--- config.mk ---
export PLATFORM = ihp-sg13g2
export DESIGN_NAME = varredura_teclado
export DESIGN_NICKNAME = d
export VERILOG_FILES = /design/src/rtl/varredura_pkg.sv /design/src/rtl/varredura_teclado_sincronizador.sv /design/src/rtl/varredura_teclado.sv
export SDC_FILE = /design/constraint.sdc
export NUM_CORES = 1
export LEC_CHECK = 0
export ABC_AREA = 1
export BUFFER_PORTS_ARGS = -buffer_cell sg13g2_buf_1
export CORE_MARGIN = 22
export CORE_UTILIZATION = 40
export CTS_BUF_LIST = sg13g2_buf_8
export DETAILED_ROUTE_END_ITERATION = 16
export PLACE_DENSITY_LB_ADDON = 0.2
export SYNTH_ARGS = -nofsm -noshare
export SYNTH_HDL_FRONTEND = slang
export SYNTH_HIERARCHICAL = 1
export SYNTH_SLANG_ARGS = --single-unit
--- constraint.sdc ---
create_clock -name clock -period 4.17 [get_ports clock]
set_input_delay 0.834 -clock clock [delete_from_list [all_inputs] [get_ports clock]]
set_output_delay 0.834 -clock clock [all_outputs]
set_load 0.02 [all_outputs]
--- src/rtl/varredura_pkg.sv ---
// Shared types and sizes for the 4x4 key-matrix scanner.
package varredura_pkg;
  localparam int N_LINHAS  = 4;
  localparam int N_COLUNAS = 4;

  typedef enum logic [1:0] {
    OCIOSO,
    CONFIRMANDO,
    PRESSIONADA,
    SOLTANDO
  } estado_t;

  typedef enum logic [1:0] {
    VAZIO,
    UNICA,
    MULTIPLA
  } classe_t;
endpackage

--- src/rtl/varredura_teclado_sincronizador.sv ---
// Two-flop synchronizer; resets to all-ones so idle (pulled-up) rows read as released.
module sincronizador #(
  parameter int W = 4
) (
  input  logic         clock,
  input  logic         reset_n,
  input  logic [W-1:0] i_d,
  output logic [W-1:0] o_q
);
  logic [W-1:0] r_ff1;
  logic [W-1:0] r_ff2;

  always_ff @(posedge clock or negedge reset_n) begin
    if (!reset_n) begin
      r_ff1 <= '1;
      r_ff2 <= '1;
    end else begin
      r_ff1 <= i_d;
      r_ff2 <= r_ff1;
    end
  end

  assign o_q = r_ff2;
endmodule

--- src/rtl/varredura_teclado.sv ---
// 4x4 key-matrix scanner: column rotation, scan image, classification and
// press/release debounce producing a one-cycle strobe per accepted key.
module varredura_teclado
  import varredura_pkg::*;
#(
  parameter int SCAN_DIV  = 1000,
  parameter int DEB_SCANS = 8
) (
  input  logic       clock,
  input  logic       reset_n,
  input  logic [3:0] linhas,
  output logic [3:0] colunas,
  output logic [3:0] tecla,
  output logic       tecla_valida,
  output logic       tecla_pressionada,
  output estado_t    estado_dbg
);
  localparam int SW = $clog2(SCAN_DIV);
  localparam int CW = $clog2(DEB_SCANS + 1);
  localparam logic [SW-1:0] SLOT_MAX = SW'(SCAN_DIV - 1);
  localparam logic [CW-1:0] CNT_ALVO = CW'(DEB_SCANS);
  localparam logic [CW-1:0] CNT_UM   = CW'(1);

  logic [N_LINHAS-1:0] w_linhas_sync;
  logic [SW-1:0]       r_slot;
  logic [1:0]          r_col;
  logic [3:0]          r_colunas;
  logic [15:0]         r_imagem;
  logic [15:0]         w_imagem_nova;
  logic                w_fim_slot;
  logic                w_fim_varredura;
  logic [4:0]          w_qtd;
  logic [3:0]          w_chave;
  classe_t             w_classe;

  estado_t    r_estado, w_estado_prox;
  logic [CW-1:0] r_cont, w_cont_prox;
  logic [3:0] r_cand, w_cand_prox;
  logic [3:0] r_tecla, w_tecla_prox;
  logic       r_valida, w_valida_prox;

  sincronizador #(.W(N_LINHAS)) u_sinc (
    .clock  (clock),
    .reset_n(reset_n),
    .i_d    (linhas),
    .o_q    (w_linhas_sync)
  );

  assign w_fim_slot      = (r_slot == SLOT_MAX);
  assign w_fim_varredura = w_fim_slot && (r_col == 2'd3);

  // Image including the column being sampled this cycle, so the classifier
  // sees the complete matrix on the scan-end edge.
  always_comb begin
    w_imagem_nova = r_imagem;
    for (int r = 0; r < N_LINHAS; r++) begin
      for (int c = 0; c < N_COLUNAS; c++) begin
        if (c == int'(r_col)) w_imagem_nova[4*r + c] = ~w_linhas_sync[r];
      end
    end
  end

  always_comb begin
    w_qtd   = '0;
    w_chave = '0;
    for (int i = 0; i < 16; i++) begin
      if (w_imagem_nova[i]) begin
        w_qtd   = w_qtd + 5'd1;
        w_chave = 4'(i);
      end
    end
    if (w_qtd == 5'd0)      w_classe = VAZIO;
    else if (w_qtd == 5'd1) w_classe = UNICA;
    else                    w_classe = MULTIPLA;
  end

  always_ff @(posedge clock or negedge reset_n) begin
    if (!reset_n) begin
      r_slot    <= '0;
      r_col     <= '0;
      r_colunas <= 4'b1110;
      r_imagem  <= '0;
    end else if (w_fim_slot) begin
      r_slot    <= '0;
      r_col     <= r_col + 2'd1;
      r_colunas <= {r_colunas[2:0], r_colunas[3]};
      r_imagem  <= w_fim_varredura ? 16'd0 : w_imagem_nova;
    end else begin
      r_slot <= r_slot + SW'(1);
    end
  end

  always_ff @(posedge clock or negedge reset_n) begin
    if (!reset_n) begin
      r_estado <= OCIOSO;
      r_cont   <= '0;
      r_cand   <= '0;
      r_tecla  <= '0;
      r_valida <= 1'b0;
    end else begin
      r_estado <= w_estado_prox;
      r_cont   <= w_cont_prox;
      r_cand   <= w_cand_prox;
      r_tecla  <= w_tecla_prox;
      r_valida <= w_valida_prox;
    end
  end

  always_comb begin
    w_estado_prox = r_estado;
    w_cont_prox   = r_cont;
    w_cand_prox   = r_cand;
    w_tecla_prox  = r_tecla;
    w_valida_prox = 1'b0;
    if (w_fim_varredura) begin
      case (r_estado)
        OCIOSO: begin
          if (w_classe == UNICA) begin
            w_cand_prox = w_chave;
            w_cont_prox = CNT_UM;
            if (DEB_SCANS == 1) begin
              w_tecla_prox  = w_chave;
              w_valida_prox = 1'b1;
              w_estado_prox = PRESSIONADA;
            end else begin
              w_estado_prox = CONFIRMANDO;
            end
          end
        end
        CONFIRMANDO: begin
          if (w_classe == UNICA && w_chave == r_cand) begin
            w_cont_prox = r_cont + CNT_UM;
            if (r_cont + CNT_UM == CNT_ALVO) begin
              w_tecla_prox  = r_cand;
              w_valida_prox = 1'b1;
              w_estado_prox = PRESSIONADA;
            end
          end else if (w_classe == UNICA) begin
            w_cand_prox = w_chave;
            w_cont_prox = CNT_UM;
          end else begin
            w_cont_prox   = '0;
            w_estado_prox = OCIOSO;
          end
        end
        PRESSIONADA: begin
          // Non-empty images (other key, several keys) are ignored: no rollover.
          if (w_classe == VAZIO) begin
            if (DEB_SCANS == 1) begin
              w_cont_prox   = '0;
              w_estado_prox = OCIOSO;
            end else begin
              w_cont_prox   = CNT_UM;
              w_estado_prox = SOLTANDO;
            end
          end
        end
        SOLTANDO: begin
          if (w_classe == VAZIO) begin
            if (r_cont + CNT_UM == CNT_ALVO) begin
              w_cont_prox   = '0;
              w_estado_prox = OCIOSO;
            end else begin
              w_cont_prox = r_cont + CNT_UM;
            end
          end else begin
            w_cont_prox   = '0;
            w_estado_prox = PRESSIONADA;
          end
        end
        default: w_estado_prox = OCIOSO;
      endcase
    end
  end

  assign colunas           = r_colunas;
  assign tecla             = r_tecla;
  assign tecla_valida      = r_valida;
  assign tecla_pressionada = (r_estado == PRESSIONADA) || (r_estado == SOLTANDO);
  assign estado_dbg        = r_estado;
endmodule

==> flow_summary.toml, run 1 <==
[layout]
layout.cells.non_filler = 475
area_growth_pct = 6.01
drive_gt1_frac = 0.0989
final_util = 0.433
mostFrequentLayoutCells = "74 x nand2_1, 62 x nand3_1, 55 x dfrbpq_1"
layout_commonest_cell = "nand2_1"
nets = 482
diodes = 0

[place]
place_inst = 465
dpl_worst_slack_ps = 555
port_buffers = 17
finalWeightedCongestion = 0.475
post-dp-hpwl_um = 7450

[global_routing]
antenna_found_initial = 0
grt.total_usage = 0.0470
grt_max_degree = 9
grt_pass1_vias = 2876
gr-total-overflow = 0
grt_pass1_wl_um = 15900

[logic_synthesis]
syn_inst = 437
synth_seq_cells = 55
netlist.area_leader.share = 0.444
synthFlopType = "dfrbpq_1"
synth_area_leaders = "dfrbpq_1 44%, nand3_1 9.3%, nand2_1 8.9%"
syn_area_um2 = 6070
yosysTopAreaCell = "dfrbpq_1"
synth_nets = 443
yosysUniqueCellTypes = 28
synth.avg_cell_area_um2 = 13.9
synth_seq_area_share = 0.444
yosysWarnings = 4

[timing]
hold_viol = 0
setup_viol = 0
clock_skew_ps = 4.45
finalCriticalPeriod_ps = 3640
timing.final.max_slew_violations = 0
setup_slack_ps = 530
worst_pin_slew_ps = 291
fmax_mhz = 275
fin_crit_sh = 0.873
rsz0062_at_grt = "false"
maxSlewHeadroom = 0.884
fin_setup_tns_ps = 0
drv_fanout = 0

[drt]
dr.pass1.iters = 4
vias_per_cell = 5.92
ant_nets = 0
drt_wl_total_um = 9340
drt-initial-drc-count = 64
vias = 2810
remaining_drc_errors = 0
avgRoutedWirePerCell_um = 19.7

[floorplan]
die-height_um = 167
start_util = 0.408
ios = 18
core_area_um2 = 14900
rows = 32
die_w_um = 167
die_area_um2 = 27900
n_tap_cell = 0

[cts]
clockBufferDepth = 2
clock_sinks = 55
worstSkewPairLatency_ps = 180
h-tree-depth = 3
cts_setup_buffers = 0
cts_hold_buf = 0
cts_buffers = 9
ctsResizeCount = 0
clk_pin_slew_worst_paths_ps = 30
cts_root_buffer = "buf_8"
cts_tree = "done"

[power]
ir_drop_v = 0.00122
power.clock.fraction = 0.271
pwr-share-comb = 0.047
switching_share = 0.150
p_sw_uw = 156
leakagePower_uw = 0.547
p_int_uw = 885
seqPwrFrac = 0.682
powerDensity_nw_per_um2 = 162

[critical_path]
cp_max_fo = 8
rrSetupSlack_ps = 530
cp_common_cell = "nand2_2"
startpoint_type = "flop"
critPathArrivalTime_ps = 3680
ff2ff_path_depth = 32
rr_startpoint = "r_col[0]"
worstPathRequired_ps = 4210
r2r-end = "tecla[3]"
slowest_delay_ps = 240
criticalPathCategory = "flop to flop"
cp_slowest_cell = "nand4_1"
cp-end-kind = "flop"

[hold_path]
hold_depth = 0
min_from = "u_sinc/r_ff1[0]"
holdPathEnd = "u_sinc/o_q[0]"
hp-class = "flop to flop"

[status]
status = "complete, no violations"

[flow_run]
max-cap-violations = 0
-- worst max-delay path by stage --
stage,startpoint,to,slack [ps],depth (start not counted)
after floorplan,r_col[0],tecla[0],1150,27
after global placement,r_col[0],tecla[1],660,29
after detailed placement,r_col[0],tecla[3],550,29
after CTS,r_col[0],tecla[3],540,29
after global routing,r_col[0],tecla[3],4,28
final,r_col[0],tecla[3],530,32
-- worst max-delay path, delay by kind of cell, from the launching register on --
kind,cells,cell delay (ps)
AOI/OAI and AO/OA,3,380
xor gates and xnor gates,1,170
buffers and inverters,5,490
DFF,1,200
and+or+nand+nor,23,2260
-- synth_stat cells (2+ instances only) --
master and n:
dfrbpq_1 55, a22oi_1 2, o21ai_1 26, nand2b_1 3, nor2_1 26, nand2_1 74, nor2b_1 16, nor4_1 2
nor2_2 5, inv_2 11, nand2_2 19, a21oi_1 20, nand4_1 8, xor2_1 5, inv_1 43, nor3_1 21
nand3_1 62, buf_1 6, xnor2_1 11, a21o_1 14
-- through the flow --
stage | instance area (um2) | hold slack (ps) | total power (uW)
finish | 6430 | 191 | 1040
global route | 6430 | 195 | 1070
CTS | 6430 | 193 | 1050
detailed placement | 6210 | 184 | 767
global placement | 6210 | 184 | 766
floorplan | 6070 | 184 | 751
-- power by group through the flow --
stage / Combinational, uW / Sequential, uW / Clock, uW
detailed placement: 48.8 / 718 / 0
finish: 48.8 / 711 / 282
CTS: 49.0 / 711 / 291
global route: 55.2 / 711 / 306
global placement: 48.5 / 718 / 0
floorplan: 32.6 / 718 / 0
-- kinds of logic (layout without fill, tap and decap cells) --
logic type	count (synthesis)	count (layout)	share of synthesized area
simple gates	240	240	0.342
compound gates	63	63	0.104
xor+xnor	16	16	0.0383
buf+inv	63	101	0.0718
flops	55	55	0.444
-- layer usage --
metal | vias to the layer above | GRT usage | wire (um)
Metal2 | 1225 | 0.120 | 5200
Metal5 | - | 0 | 0
Metal1 | 1569 | - | -
Metal3 | 16 | 0.0732 | 4080
Metal4 | 0 | 0 | 57
-- registers in the layout, summed over array words and instances, names as in the netlist, 4 cells and up --
register	flops
u_sinc/o_q	4
r_imagem	16
r_cand	4
tecla	4
u_sinc/r_ff1	4
r_slot	10
r_cont	4
colunas	4
-- cell type report --
class / instances / area (um2)
Multi-Input combinational cell: 319 / 2940
Fill cell: 951 / 8430
Clock buffer: 9 / 212
Sequential cell: 55 / 2690
Clock inverter: 1 / 5.44
Timing Repair Buffer: 37 / 269
Inverter: 54 / 314
Power figures use the tool's default switching activity.
==> inputs of run 2 (changes only) <==
--- a/config.mk
+++ b/config.mk
@@ -9,7 +9,6 @@
 export BUFFER_PORTS_ARGS = -buffer_cell sg13g2_buf_1
 export CORE_MARGIN = 22
 export CORE_UTILIZATION = 40
-export CTS_BUF_LIST = sg13g2_buf_8
 export DETAILED_ROUTE_END_ITERATION = 16
 export PLACE_DENSITY_LB_ADDON = 0.2
 export SYNTH_ARGS = -nofsm -noshare
==> run 2 against run 1 <==
  * Hold slack better by 4.3 ps
  * Largest power group unchanged
  * Largest cell class unchanged
  * Combinational power hardly changed
  * Sequential power hardly changed
  * Via count is 0.32% higher
  * First-iteration DRC count is 31% higher
  * Sequential cell count stayed put
  * Design area is 1.3% lower
==> flow_summary.toml, run 2 (same netlist as run 1, synthesis figures left out) <==
[timing]
fmax_mhz = 274
finalCriticalPeriod_ps = 3640
timing.final.max_slew_violations = 0
holdWs_ps = 195
fin_setup_tns_ps = 0
clock_skew_ps = 5.58
setup_viol = 0
drv_fanout = 0
hold_viol = 0
worst_pin_slew_ps = 281
rsz0062_at_grt = "false"
fin_crit_sh = 0.874
maxSlewHeadroom = 0.888

[layout]
area_growth_pct = 4.67
ff_latch_area_um2 = 2690
mostFrequentLayoutCells = "74 x nand2_1, 62 x nand3_1, 55 x dfrbpq_1"
fillers = 956
multiInputGateArea_um2 = 2940
final_cell_area_um2 = 6350
largest_register_ffs = 16
final_util = 0.427
top_regs = "r_imagem: 16 flops, r_slot: 10 flops"
drive_gt1_frac = 0.0989
nets = 482
largest_register = "r_imagem"
diodes = 0
layout_commonest_cell = "nand2_1"

[hold_path]
hp-class = "flop to flop"
min_from = "u_sinc/r_ff1[0]"
holdPathEnd = "u_sinc/o_q[0]"
hold_depth = 0

[critical_path]
cp-end-kind = "flop"
criticalPathCategory = "flop to flop"
cp_common_cell = "nand2_2"
cp_max_fo = 8
cp_slowest_cell = "nand4_1"
worstPathRequired_ps = 4270
r2r-end = "tecla[3]"
critPathArrivalTime_ps = 3740
slowest_delay_ps = 240
ff2ff_path_depth = 32
rr_startpoint = "r_col[0]"
rrSetupSlack_ps = 530
startpoint_type = "flop"

[power]
ir_drop_v = 0.00188
leakagePower_uw = 0.549
powerDensity_nw_per_um2 = 149

[global_routing]
gr-total-overflow = 0
grt.total_usage = 0.0466
grt_pass1_wl_um = 15800
grt_max_degree = 9
antenna_found_initial = 0
grt_pass1_vias = 2894

[cts]
clk_pin_slew_worst_paths_ps = 50
cts_buffers = 9
clock_sinks = 55
cts_root_buffer = "buf_4"
cts_tree = "done"
ctsResizeCount = 0
h-tree-depth = 3
clockBufferDepth = 2
worstSkewPairLatency_ps = 230

[drt]
drt_wl_total_um = 9350
avgRoutedWirePerCell_um = 19.7
vias = 2819
dr.pass1.iters = 4
vias_per_cell = 5.93
ant_nets = 0
drt-initial-drc-count = 84
remaining_drc_errors = 0

[place]
finalWeightedCongestion = 0.475
post-dp-hpwl_um = 7450
port_buffers = 17
placed_area_um2 = 6210

[floorplan]
start_util = 0.408
die_w_um = 167
die-height_um = 167
rows = 32
n_tap_cell = 0
die_area_um2 = 27900
core_area_um2 = 14900
ios = 18

[status]
status = "complete, no violations"

[flow_run]
max-cap-violations = 0
-- run 2: cell types whose count changed in the layout (fill, tap and decap cells not counted) --
cell	change
buf_8	-9
buf_4	+9
-- run 2: worst max-delay path by stage --
| stage | start | end | slack [ps] | depth (start not counted) |
|---|---|---|---|---|
| CTS | r_col[0] | tecla[3] | 530 | 29 |
| global route | r_col[0] | tecla[3] | 1 | 28 |
| global placement | r_col[0] | tecla[1] | 660 | 29 |
| floorplan | r_col[0] | tecla[0] | 1150 | 27 |
| detailed placement | r_col[0] | tecla[3] | 550 | 29 |
| finish | r_col[0] | tecla[3] | 530 | 32 |
-- run 2: per-layer routing --
layer	routed length [um]	GRT usage	part of all wire
Metal5	0	0	0
Metal3	4080	0.0730	0.44
Metal2	5120	0.119	0.55
Metal4	147	0.000322	0.016
-- run 2: final cells by class --
type,instances,share of cell area
clock inverter,1,0.000857
timing repair buffer,37,0.0423
multi-input combinational,319,0.463
clock buffer,9,0.0206
inverter,54,0.0494
sequential,55,0.424
-- run 2: through the flow --
step	setup WS, ps	power [uW]	instances
CTS	530	954	475
global route	1.04	973	475
detailed placement	555	767	465
floorplan	1150	751	437
finish	526	945	475
global placement	660	766	465
-- run 2: repair_timing --
| action | in CTS | in global routing |
|---|---|---|
| setup endpoints to repair | 0 | 2 |
| hold buffers | 0 | 0 |
| hold endpoints to repair | 0 | 0 |
| setup buffers | 0 | 0 |
-- run 2: report_power, final --
| part | internal (uW) | total (uW) | switching (uW) |
|---|---|---|---|
| combinational | 15.0 | 48.8 | 33.7 |
| clock | 80.4 | 188 | 107 |
| sequential | 707 | 708 | 0.582 |
| total | 803 | 945 | 142 |
-- run 2: critical path, delay by kind of cell (launching register included) --
kind            cells  cell delay (ps)
buf+inv             5              490
compound gates      3              380
xor+xnor            1              170
flops               1              210
simple gates       23             2250
